<file path="src/rtl/mcycle_alu_if.sv">
// Request/response bundle for mcycle_alu: the requester drives through the
// master modport and the ALU sits on the slave modport.
interface mcycle_alu_if #(
  parameter int WIDTH = 16
);
  logic                 req_valid;
  logic                 req_ready;
  logic [3:0]           req_op;
  logic [WIDTH-1:0]     req_a;
  logic [WIDTH-1:0]     req_b;
  logic                 rsp_valid;
  logic                 rsp_ready;
  logic [2*WIDTH-1:0]   rsp_result;
  logic                 rsp_z;
  logic                 rsp_v;

  modport master (
    output req_valid, req_op, req_a, req_b, rsp_ready,
    input  req_ready, rsp_valid, rsp_result, rsp_z, rsp_v
  );

  modport slave (
    input  req_valid, req_op, req_a, req_b, rsp_ready,
    output req_ready, rsp_valid, rsp_result, rsp_z, rsp_v
  );
endinterface

</file>
<file path="src/rtl/mcycle_alu.sv">
// Multi-cycle ALU: single-cycle logic/arith ops, iterative shift-add MUL and
// restoring DIV (DIV only when MCYCLE_ALU_DIV_EN is defined; otherwise op 9 is reserved).
module mcycle_alu #(
  parameter int WIDTH = 16
) (
  input  logic          clk,
  input  logic          rst_n,
  mcycle_alu_if.slave   bus
);
  localparam int RW  = 2 * WIDTH;
  localparam int SHW = $clog2(WIDTH) + 1;
  localparam int CW  = $clog2(WIDTH);

  localparam logic [1:0] IDLE = 2'd0;
  localparam logic [1:0] BUSY = 2'd1;
  localparam logic [1:0] DONE = 2'd2;

  localparam logic [3:0] OP_ADD  = 4'd0;
  localparam logic [3:0] OP_SUB  = 4'd1;
  localparam logic [3:0] OP_MUL  = 4'd2;
  localparam logic [3:0] OP_AND  = 4'd3;
  localparam logic [3:0] OP_OR   = 4'd4;
  localparam logic [3:0] OP_XOR  = 4'd5;
  localparam logic [3:0] OP_LSH  = 4'd6;
  localparam logic [3:0] OP_RSH  = 4'd7;
  localparam logic [3:0] OP_PASS = 4'd8;
`ifdef MCYCLE_ALU_DIV_EN
  localparam logic [3:0] OP_DIV  = 4'd9;
`endif

  logic [1:0]        state;
  logic [3:0]        op_q;
  logic [WIDTH-1:0]  acc_hi;
  logic [WIDTH-1:0]  acc_lo;
  logic [WIDTH-1:0]  opnd;
  logic [CW-1:0]     cnt;
  logic [RW-1:0]     result_q;
  logic              z_q;
  logic              v_q;

  assign bus.req_ready  = (state == IDLE);
  assign bus.rsp_valid  = (state == DONE);
  assign bus.rsp_result = result_q;
  assign bus.rsp_z      = z_q;
  assign bus.rsp_v      = v_q;

  // Single-cycle datapath, evaluated straight from the request inputs.
  logic [RW-1:0]  a_ext;
  logic [RW-1:0]  b_ext;
  logic [SHW-1:0] shamt;
  logic [RW-1:0]  sc_result;
  logic           sc_v;
  logic           sc_multi;

  assign a_ext = {{WIDTH{1'b0}}, bus.req_a};
  assign b_ext = {{WIDTH{1'b0}}, bus.req_b};
  assign shamt = bus.req_b[SHW-1:0];

  // NOTE: every output of a combinational block gets a default first, so no
  // path through the case can leave a value unassigned and infer a latch.
  always_comb begin
    sc_result = '0;
    sc_v      = 1'b0;
    sc_multi  = 1'b0;
    case (bus.req_op)
      OP_ADD: begin
        sc_result = a_ext + b_ext;
        sc_v      = sc_result[WIDTH];
      end
      OP_SUB: begin
        if (bus.req_a >= bus.req_b) sc_result = {{WIDTH{1'b0}}, bus.req_a - bus.req_b};
        else                        sc_v      = 1'b1;
      end
      OP_MUL:  sc_multi  = 1'b1;
`ifdef MCYCLE_ALU_DIV_EN
      OP_DIV:  sc_multi  = 1'b1;
`endif
      OP_AND:  sc_result = a_ext & b_ext;
      OP_OR:   sc_result = a_ext | b_ext;
      OP_XOR:  sc_result = a_ext ^ b_ext;
      OP_LSH: begin
        sc_result = a_ext << shamt;
        sc_v      = |sc_result[RW-1:WIDTH];
      end
      OP_RSH:  sc_result = a_ext >> shamt;
      OP_PASS: sc_result = a_ext;
      default: sc_v      = 1'b1;
    endcase
  end

  // One iteration step. MUL: {hi,lo} holds partial product with the multiplier
  // shifting out of lo. DIV: hi is the remainder, lo shifts dividend out/quotient in.
  logic [WIDTH:0]    mul_sum;
  logic [WIDTH-1:0]  addend;
  logic [WIDTH-1:0]  step_hi;
  logic [WIDTH-1:0]  step_lo;
  logic              multi_v;
`ifdef MCYCLE_ALU_DIV_EN
  logic [WIDTH:0]    rem_sh;
  logic [WIDTH:0]    div_diff;
`endif

  always_comb begin
    addend  = acc_lo[0] ? opnd : '0;
    mul_sum = {1'b0, acc_hi} + {1'b0, addend};
    step_hi = mul_sum[WIDTH:1];
    step_lo = {mul_sum[0], acc_lo[WIDTH-1:1]};
    multi_v = |step_hi;
`ifdef MCYCLE_ALU_DIV_EN
    rem_sh   = {acc_hi, acc_lo[WIDTH-1]};
    div_diff = rem_sh - {1'b0, opnd};
    if (op_q == OP_DIV) begin
      // A zero divisor never borrows, so quotient saturates to all ones and
      // the dividend shifts whole into the remainder.
      step_hi = div_diff[WIDTH] ? rem_sh[WIDTH-1:0] : div_diff[WIDTH-1:0];
      step_lo = {acc_lo[WIDTH-2:0], ~div_diff[WIDTH]};
      multi_v = ~|opnd;
    end
`endif
  end

  // NOTE: sequential state uses non-blocking assignments only, so every
  // register samples pre-edge values regardless of statement order.
  always_ff @(posedge clk or negedge rst_n) begin
    if (!rst_n) begin
      state    <= IDLE;
      op_q     <= '0;
      acc_hi   <= '0;
      acc_lo   <= '0;
      opnd     <= '0;
      cnt      <= '0;
      result_q <= '0;
      z_q      <= 1'b0;
      v_q      <= 1'b0;
    end else begin
      case (state)
        IDLE: begin
          if (bus.req_valid) begin
            op_q <= bus.req_op;
            cnt  <= '0;
            if (sc_multi) begin
              state  <= BUSY;
              acc_hi <= '0;
              if (bus.req_op == OP_MUL) begin
                acc_lo <= bus.req_b;
                opnd   <= bus.req_a;
              end else begin
                acc_lo <= bus.req_a;
                opnd   <= bus.req_b;
              end
            end else begin
              state    <= DONE;
              result_q <= sc_result;
              z_q      <= ~|sc_result[WIDTH-1:0];
              v_q      <= sc_v;
            end
          end
        end
        BUSY: begin
          acc_hi <= step_hi;
          acc_lo <= step_lo;
          cnt    <= cnt + 1'b1;
          if (cnt == CW'(WIDTH - 1)) begin
            state    <= DONE;
            result_q <= {step_hi, step_lo};
            z_q      <= ~|step_lo;
            v_q      <= multi_v;
          end
        end
        DONE: begin
          if (bus.rsp_ready) state <= IDLE;
        end
        default: state <= IDLE;
      endcase
    end
  end
endmodule
</file>
<file path="src/flat_wrapper.sv">
// flat-port wrapper written by rule: the top's interface ports become plain ports
module mcycle_alu_flat 
#(
  parameter int WIDTH = 16
)
  (clk, rst_n, bus_req_valid, bus_req_op, bus_req_a, bus_req_b, bus_rsp_ready, bus_req_ready, bus_rsp_valid, bus_rsp_result, bus_rsp_z, bus_rsp_v);
  mcycle_alu_if #(.WIDTH(WIDTH)) bus_i ();
  input  logic clk;
  input  logic rst_n;
  input wire logic [$bits(bus_i.req_valid)-1:0] bus_req_valid;
  input wire logic [$bits(bus_i.req_op)-1:0] bus_req_op;
  input wire logic [$bits(bus_i.req_a)-1:0] bus_req_a;
  input wire logic [$bits(bus_i.req_b)-1:0] bus_req_b;
  input wire logic [$bits(bus_i.rsp_ready)-1:0] bus_rsp_ready;
  output wire logic [$bits(bus_i.req_ready)-1:0] bus_req_ready;
  output wire logic [$bits(bus_i.rsp_valid)-1:0] bus_rsp_valid;
  output wire logic [$bits(bus_i.rsp_result)-1:0] bus_rsp_result;
  output wire logic [$bits(bus_i.rsp_z)-1:0] bus_rsp_z;
  output wire logic [$bits(bus_i.rsp_v)-1:0] bus_rsp_v;
  assign bus_i.req_valid = bus_req_valid;
  assign bus_i.req_op = bus_req_op;
  assign bus_i.req_a = bus_req_a;
  assign bus_i.req_b = bus_req_b;
  assign bus_i.rsp_ready = bus_rsp_ready;
  assign bus_req_ready = bus_i.req_ready;
  assign bus_rsp_valid = bus_i.rsp_valid;
  assign bus_rsp_result = bus_i.rsp_result;
  assign bus_rsp_z = bus_i.rsp_z;
  assign bus_rsp_v = bus_i.rsp_v;
  mcycle_alu #(.WIDTH(WIDTH)) u_core (.clk(clk), .rst_n(rst_n), .bus(bus_i));
endmodule
</file>
<file path="config.mk">
export PLATFORM = asap7
export DESIGN_NAME = mcycle_alu_flat
export DESIGN_NICKNAME = d
export VERILOG_FILES = /design/src/rtl/mcycle_alu_if.sv /design/src/rtl/mcycle_alu.sv /design/src/flat_wrapper.sv
export SDC_FILE = /design/constraint.sdc
export NUM_CORES = 1
export LEC_CHECK = 0
export CORE_ASPECT_RATIO = 0.9
export CORE_MARGIN = 1
export CORE_UTILIZATION = 60
export CORNER = BC
export DETAILED_ROUTE_END_ITERATION = 6
export DONT_BUFFER_PORTS = 1
export PLACE_DENSITY = 0.85
export SYNTH_ARGS = -nofsm -noshare
export SYNTH_HDL_FRONTEND = slang
export SYNTH_SLANG_ARGS = --single-unit
</file>
<file path="constraint.sdc">
# times in ps, capacitances in fF
create_clock -name clk -period 1280 [get_ports clk]
set_input_delay 256 -clock clk [delete_from_list [all_inputs] [get_ports clk]]
set_output_delay 256 -clock clk [all_outputs]
set_load 0.5 [all_outputs]
</file>
==> results of run 1 <==
report_power, final:
part | leakage [nW] | internal (mW) | switching, mW
Combinational | 82.3 | 0.155 | 0.159
Sequential | 9.80 | 0.150 | 0.0505
Clock | 1.19 | 0.0209 | 0.0406
metal layers:
layer,global-route usage,part of all wire,vias up
M4,0.0694,0.21,159
M2,0.345,0.30,7396
M3,0.279,0.46,1581
M5,0.0368,0.037,13
M1,-,-,4837
M6,0,0.0020,0
M7,0,0,-
cells in the mapped netlist (12+ instances only):
cell type,count
AO21x1,147
OA21x2,71
AND3x1,40
MAJx2,23
AND2x2,65
AO221x1,20
BUFx2,102
OAI21x1,36
NAND2x1,90
XOR2x2,17
AOI211x1,19
OAI22x1,12
OR4x1,24
AOI21x1,39
NOR2x1,54
AOI22x1,15
AO32x1,20
OA211x2,97
OR3x1,58
OR2x2,38
DFFASRHQNx1,88
AND4x1,13
INVx1,125
XNOR2x2,46
registers in the layout, summed over array words and instances, names as in the netlist:
name and flops:
u_core.bus.rsp_result 32, u_core.acc_hi 16, u_core.acc_lo 16, u_core.opnd 16, u_core.cnt 4, u_core.state 2
u_core.bus.rsp_v 1, u_core.bus.rsp_z 1
path summary, 6_finish.rpt:
path	from	end	depth (start not counted)
worst max-delay path	bus_req_b[3]	u_core.bus.rsp_z	10
worst min-delay path	u_core.bus.rsp_result[22]	u_core.bus.rsp_result[22]	1
worst max register to register	u_core.acc_lo[0]	u_core.bus.rsp_v	14
worst min register to register	u_core.bus.rsp_result[22]	u_core.bus.rsp_result[22]	1
max in group asynchronous	rst_n	u_core.opnd[7]	0
min in group asynchronous	rst_n	u_core.acc_hi[6]	0
layout make-up:
| class | instances | area [um2] | share of cell area |
|---|---|---|---|
| sequential | 88 | 33.4 | 0.204 |
| multi-input combinational | 1039 | 115 | 0.706 |
| clock inverter | 7 | 0.860 | 0.00527 |
| inverter | 126 | 5.53 | 0.0338 |
| tie | 88 | 3.85 | 0.0236 |
| timing repair buffer | 1 | 0.0875 | 0.000536 |
| tap | 114 | 3.32 | 0.0204 |
| clock buffer | 9 | 0.919 | 0.00563 |
logic make-up after synthesis:
family,count (synthesis),synth area share
compound gates,531,0.380
simple gates,417,0.236
buf+inv,251,0.0958
xor+xnor,64,0.0625
other cells,1,0.000266
flops,88,0.203
fa+ha+maj,27,0.0233
worst max-delay path: stages:
cell and delay (ps):
INVx1 50, NAND2x1 39, AO211x2 31, OA211x2 25, OA21x2 29, OA31x2 29
AND5x1 27, AND4x1 23, AND5x1 31, AO31x2 16
stage by stage:
| step | std cells | cell area (um2) | power (mW) | util |
|---|---|---|---|---|
| 5_1_grt | 1472 | 163 | 0.593 | 0.610 |
| 3_5_place_dp | 1456 | 161 | 0.513 | 0.603 |
| 3_3_place_gp | 1456 | 161 | 0.509 | 0.603 |
| 6_report | 1472 | 163 | 0.576 | 0.610 |
| 2_1_floorplan | 1466 | 168 | 0.499 | - |
| 4_1_cts | 1472 | 163 | 0.572 | 0.610 |
==> metrics, run 1 <==
final setup fails=0; cell taking the most area after synthesis=DFFASRHQNx1; skew final=3.79 ps; I/O Buffers=0; routed wl M4=920 um; Num CTS Buffers=9; Syn Area/Cell=0.119 um2; drt total wl=4420 um; Top FF cell, synth=DFFASRHQNx1; Slew headroom=0.293; commonest non-fill, non-tap cell in the layout=AO21x1; Synth Instances=1379; wl on M2=1300 um; Worst-Skew Late Latency=50 ps; final hold violations=0; CTS resizes=0; WS Path Type=input port to flip-flop; endpoint class of the critical path=flip-flop; Setup Total Neg Slack=0 ps; Die H=17.7 um; RSZ-0062 raised after global routing=no; CTS tree=built; nets=1397; crit path max fanout=35; overall routing resource usage=0.149; 1st-iter DRT viols=534; setup ws final=740 ps; PwrDens=3530 nW/um2; worst slew pin tran=226 ps; Reg clk slew, reported paths=23 ps; Arr. time, crit path=576 ps; Core Area=268 um2; floorplan row count=57; fmax=1850 MHz; hold crit path type=flip-flop to flip-flop; Max Transition Viols Final=0; IO Pins=76; worst hold margin=40.2 ps; commonest non-fill, non-tap cells in the layout=147 x AO21x1, 125 x INVx1, 97 x OA211x2; #FFs+latches synth=88; status=completed; Clock Path Buffers=2; Static Leak=93.3 nW; Clock Sinks=88; die width=19.5 um; Setup crit start kind=input port; Max-Cap Viols=0; fin crit period=540 ps; asr flop ratio synth=1.00; area of the mapped netlist=164 um2; dpl ws=708 ps; Yosys top cell area share=0.203; M3 Wirelength=2020 um; Fill cells=1374; vias in the first global route=11.7k; Post-CTS Setup Inserts=0; Routed WL per cell=3.00 um; Via density=9.50; share of synthesized area occupied by flip-flops and latches=0.203; largest cells by area after synthesis=DFFASRHQNx1 20%, AO21x1 7.8%, OA211x2 6.9%, NAND2x1 4.8%, BUFx2 4.5%; flop2flop setup slack=810 ps; Die Area=344 um2; first-pass GRT wire length=6540 um; count of cell types in the netlist=50; vias=14.0k; share of layout cells above drive strength 1=0.310; Critical Path RT=1316 ps; Synth-to-Final Area Change=-0.754%; clk root buf=BUFx4; htree depth=3; Initial Util=0.615; residual DRC count=0; Placer Congestion=0.667; dpl hpwl=3340 um; Peak VDD IR=0.00134 V; Final ANT Viol Nets=0; largest net degree at the start of global routing=89; Yosys warnings=1; n_diodes=0; 1st-pass router iterations=4; total grt overflow=0; crit share post-route=0.422; # hold bufs at CTS=0
Note: power is estimated with default switching activity, not from simulation.
==> run 2: changes to the inputs <==
Clock period 1280 ps to 540 ps, I/O delays scaled along.
==> metrics, run 2 (same netlist as run 1, synthesis figures left out) <==
worst hold margin=39.0 ps (was 40.2 ps); drt total wl=4450 um (was 4420 um); 1st-pass router iterations=4 (unchanged); n_diodes=0 (unchanged); Placer Congestion=0.654 (was 0.667); Placed Instances=1461 (was 1456); htree depth=3 (unchanged); endpoint class of the critical path=flip-flop (unchanged); residual DRC count=0 (unchanged); Logic pwr share=0.545 (was 0.546); status=completed (unchanged); I/O Buffers=0 (unchanged); max reg flops=32 (unchanged); crit share post-route=0.807; Critical Path RT=586 ps (was 1316 ps); sw frac=0.432 (was 0.434); dpl hpwl=3390 um (was 3340 um); die width=19.5 um (unchanged); fmax=2300 MHz; Slew headroom=0.477 (was 0.293); RSZ-0062 raised after global routing=no (unchanged); Clock Sinks=88 (unchanged); M3 Wirelength=2050 um (was 2020 um); WS Path Type=flip-flop to flip-flop (was input port to flip-flop); Peak VDD IR=0.00344 V (was 0.00134 V); floorplan row count=57 (unchanged); nets=1402 (was 1397); Final ANT Viol Nets=0 (unchanged); Power Total=1.37 mW (was 0.576 mW); final hold violations=0 (unchanged); commonest non-fill, non-tap cell in the layout=AO21x1 (unchanged); overall routing resource usage=0.150 (was 0.149); Clock power frac=0.108 (was 0.107); final setup fails=0 (unchanged); Arr. time, crit path=482 ps (was 576 ps); total grt overflow=0 (unchanged); P_sw=0.593 mW (was 0.250 mW); skew final=4.11 ps (was 3.79 ps); Reg clk slew, reported paths=20 ps (was 23 ps); crit path max fanout=35 (unchanged); IO Pins=76 (unchanged); clk root buf=BUFx4 (unchanged); largest net degree at the start of global routing=89 (unchanged); worst slew pin tran=167 ps (was 226 ps); hold crit path type=input port to asynchronous set/reset pin (was flip-flop to flip-flop); CTS tree=built (unchanged); Static Leak=93.9 nW (was 93.3 nW); Max-Cap Viols=0 (unchanged); Fill cells=1413 (was 1374); Initial Util=0.615 (unchanged); Die H=17.7 um (unchanged); Synth-to-Final Area Change=-0.576% (was -0.754%); 1st-iter DRT viols=554 (was 534); Via density=9.53 (was 9.50); first-pass GRT wire length=6620 um (was 6540 um); setup ws final=104 ps (was 740 ps); Max Transition Viols Final=0 (unchanged); Setup crit start kind=flip-flop (was input port); Layout Cells excl Fill=1477 (was 1472); commonest non-fill, non-tap cells in the layout=147 x AO21x1, 125 x INVx1, 97 x OA211x2 (unchanged); Num CTS Buffers=9 (unchanged); wl on M2=1360 um (was 1300 um); routed wl M4=882 um (was 920 um); Pint=0.780 mW (was 0.326 mW); fin crit period=436 ps; CTS resizes=0 (unchanged); Clock Path Buffers=2 (unchanged); Sequential Power Share=0.346 (was 0.347); Setup Total Neg Slack=0 ps (unchanged); vias=14.1k (was 14.0k); vias in the first global route=11.8k (was 11.7k); share of layout cells above drive strength 1=0.313 (was 0.310); Post-CTS Setup Inserts=0 (unchanged); Routed WL per cell=3.01 um (was 3.00 um); # hold bufs at CTS=0 (unchanged); PwrDens=8400 nW/um2 (was 3530 nW/um2); Core Area=268 um2 (unchanged); dpl ws=108 ps (was 708 ps); Die Area=344 um2 (unchanged); Worst-Skew Late Latency=51 ps (was 50 ps)
[run 2: cell count changes in the layout (fill, tap and decap cells not counted), sizes merged]
cell / delta
INV: -1
BUF: +7
CKINVDC: -1
[run 2: power by group through the flow]
stage               combinational, mW  clock [mW]  sequential [mW]
floorplan                       0.754           0            0.429
global placement                0.729           0            0.479
detailed placement              0.737           0            0.481
CTS                             0.739       0.149            0.474
global route                    0.773       0.154            0.482
finish                          0.749       0.149            0.476
[run 2: routing by layer]
layer	GRT usage	part of all wire
M2	0.352	0.30
M3	0.288	0.46
M4	0.0648	0.20
M5	0.0330	0.033
M6	0	0.0029
M7	0	0
[run 2: cell type report]
| cell class | instances | area [um2] | share of cell area |
|---|---|---|---|
| Multi-Input combinational cell | 1039 | 115 | 0.705 |
| Sequential cell | 88 | 33.4 | 0.204 |
| Inverter | 126 | 5.53 | 0.0338 |
| Tie cell | 88 | 3.85 | 0.0235 |
| Tap cell | 114 | 3.32 | 0.0203 |
| Clock buffer | 11 | 1.17 | 0.00713 |
| Timing Repair Buffer | 6 | 0.525 | 0.00321 |
| Clock inverter | 5 | 0.467 | 0.00285 |
[run 2: final timing paths]
path / startpoint / end / slack, ps / cells after the start
worst max register to register: u_core.acc_lo[0] / u_core.bus.rsp_v / 104 / 14
worst max-delay path: u_core.acc_lo[0] / u_core.bus.rsp_v / 104 / 14
worst min register to register: u_core.bus.rsp_result[12] / u_core.bus.rsp_result[12] / 39 / 1
max in group asynchronous: rst_n / u_core.bus.rsp_result[14] / 468 / 0
worst min-delay path: rst_n / u_core.acc_hi[7] / 39 / 0
min in group clk: u_core.bus.rsp_result[12] / u_core.bus.rsp_result[12] / 39 / 1
[run 2: worst max-delay path, cell delays in order, from the launching register on]
cell	delay, ps
DFFASRHQNx1	45
BUFx3	35
OR2x2	27
FAx1	28
FAx1	39
AO21x1	23
AO221x1	28
NAND2x1	14
XNOR2x2	29
OR5x1	33
OR5x1	33
OR4x1	27
OR5x1	35
OA31x2	18
OA31x2	16
[run 2: metrics by stage]
stage,area [um2],util
final,164,0.611
after detailed placement,162,0.605
after floorplan,168,-
after global placement,162,0.605
after CTS,164,0.611
after global routing,164,0.611
==> run 3: changes to the inputs <==
Settings changed: CORE_UTILIZATION 60 to 59, PLACE_DENSITY 0.85 to 0.87.
Clock period 540 ps to 370 ps, I/O delays scaled along.
==> metrics, run 3 (same netlist as run 1, synthesis figures left out) <==
1st-iter DRT viols=588 (was 554); total grt overflow=0 (unchanged); final setup fails=0 (unchanged); Placed Instances=1491 (was 1461); Clock Sinks=88 (unchanged); Setup Total Neg Slack=0 ps (unchanged); CP Capture Point=u_core.bus.rsp_v (unchanged); hold crit path type=input port to asynchronous set/reset pin (unchanged); I/O Buffers=0 (unchanged); M3 Wirelength=2080 um (was 2050 um); wl on M2=1310 um (was 1360 um); Routed WL per cell=2.94 um (was 3.01 um); endpoint class of the critical path=flip-flop (unchanged); Die H=17.8 um (was 17.7 um); Reg clk slew, reported paths=24 ps (was 20 ps); Via density=9.40 (was 9.53); floorplan row count=58 (was 57); Slew headroom=0.638 (was 0.477); fmax=2720 MHz (was 2300 MHz); htree depth=3 (unchanged); worst slew pin tran=116 ps (was 167 ps); commonest non-fill, non-tap cells in the layout=147 x AO21x1, 123 x INVx1, 97 x OA211x2 (was 147 x AO21x1, 125 x INVx1, 97 x OA211x2); routed wl M4=877 um (was 882 um); Setup crit start kind=flip-flop (unchanged); Power Total=2.04 mW (was 1.37 mW); 1st-pass router iterations=5 (was 4); die width=19.6 um (was 19.5 um); status=completed (unchanged); Die Area=350 um2 (was 344 um2); commonest non-fill, non-tap cell in the layout=AO21x1 (unchanged); Clock Path Buffers=2 (unchanged); share of layout cells above drive strength 1=0.328 (was 0.313); Critical Path Start=u_core.acc_lo[0] (unchanged); top layer in use=M6 (unchanged); Initial Util=0.599 (was 0.615); Critical Path RT=421 ps (was 586 ps); FF-to-FF path depth=13 (was 14); residual DRC count=0 (unchanged); vias in the first global route=11.8k (about the same); flop2flop setup slack=2 ps (was 104 ps); fin crit period=368 ps (was 436 ps); WS Path Type=flip-flop to flip-flop (unchanged); IO Pins=76 (unchanged); R2R Path End=u_core.bus.rsp_v (unchanged); n_diodes=0 (unchanged); nets=1431 (was 1402); dpl hpwl=3380 um (was 3390 um); drt total wl=4430 um (was 4450 um); Max Transition Viols Final=0 (unchanged); Peak VDD IR=0.00480 V (was 0.00344 V); crit path max fanout=5 (was 35); Worst-Skew Late Latency=51 ps (about the same); Static Leak=96.9 nW (was 93.9 nW); Num CTS Buffers=9 (unchanged); final hold violations=0 (unchanged); vias=14.2k (was 14.1k); Synth-to-Final Area Change=1.44% (was -0.576%); Placer Congestion=0.668 (was 0.654); first-pass GRT wire length=6550 um (was 6620 um); r2r startpoint=u_core.acc_lo[0] (unchanged); Max-Cap Viols=0 (unchanged); crit share post-route=0.995 (was 0.807); overall routing resource usage=0.147 (was 0.150); Core Area=275 um2 (was 268 um2); RSZ-0062 raised after global routing=yes (was no); PwrDens=12200 nW/um2 (was 8400 nW/um2); Final ANT Viol Nets=0 (unchanged); Arr. time, crit path=419 ps (was 482 ps); largest net degree at the start of global routing=89 (unchanged); CTS tree=built (unchanged); clk root buf=BUFx4 (unchanged); Layout Cells excl Fill=1508 (was 1477); skew final=4.32 ps (was 4.11 ps); max reg flops=32 (unchanged); # hold bufs at CTS=0 (unchanged); Fill cells=1376 (was 1413)
[run 3: stage by stage]
stage          worst slack [ps]   util  hold slack, ps  area [um2]
6_report                   1.81  0.607            4.68         167
5_1_grt                   -5.15  0.607            3.05         167
4_1_cts                    2.78  0.607            4.81         167
3_5_place_dp               1.96  0.599            39.4         165
3_3_place_gp               7.20  0.599            38.7         165
2_1_floorplan             -34.1      -            36.9         169
[run 3: worst min path at each step]
stage                                         start                         to  slack [ps]
after floorplan           u_core.bus.rsp_result[12]  u_core.bus.rsp_result[12]          37
after global placement    u_core.bus.rsp_result[12]  u_core.bus.rsp_result[12]          39
after detailed placement  u_core.bus.rsp_result[12]  u_core.bus.rsp_result[12]          39
after CTS                                     rst_n           u_core.acc_hi[7]           5
after global routing                          rst_n  u_core.bus.rsp_result[12]           3
final                                         rst_n           u_core.acc_hi[6]           5
[run 3: report_power, final]
group | switching, mW | total (mW) | internal (mW) | leakage, nW
combinational | 0.569 | 1.13 | 0.558 | 85.7
clock | 0.142 | 0.226 | 0.0837 | 1.32
sequential | 0.173 | 0.691 | 0.517 | 9.80
total | 0.884 | 2.04 | 1.16 | 96.9
[run 3: final cells by class]
type                    instances  area [um2]  area share
tie cells                      88        3.85      0.0231
clock buffers                  10        1.09     0.00655
repair buffers                 35        3.18      0.0190
well taps                     116        3.38      0.0203
flip-flops and latches         88        33.4       0.200
clock inverters                 6        1.02     0.00612
multi-input cells            1039         115       0.692
inverters                     126        5.58      0.0335
[run 3: timing repair]
| action | CTS | global route |
|---|---|---|
| setup endpoints to repair | 1 | 1 |
| setup buffers | 1 | 0 |
| gates resized for setup | 0 | 0 |
| pin swaps | 1 | 1 |
[run 3: critical path: stages (launching register included)]
cell and delay [ps]:
DFFASRHQNx1 49, OR3x1 28, FAx1 28, FAx1 32, AO21x1 24, AO221x1 28, NAND2x1 11, XNOR2x2 26
OR5x1 26, OR5x1 26, OR4x1 23, OR5x1 29, OA31x2 19, OA31x2 16
[run 3: per-layer routing]
layer	track usage	up-vias
M1	-	4905
M2	0.341	7419
M3	0.289	1635
M4	0.0611	209
M5	0.0318	10
M6	0	0
M7	0	-
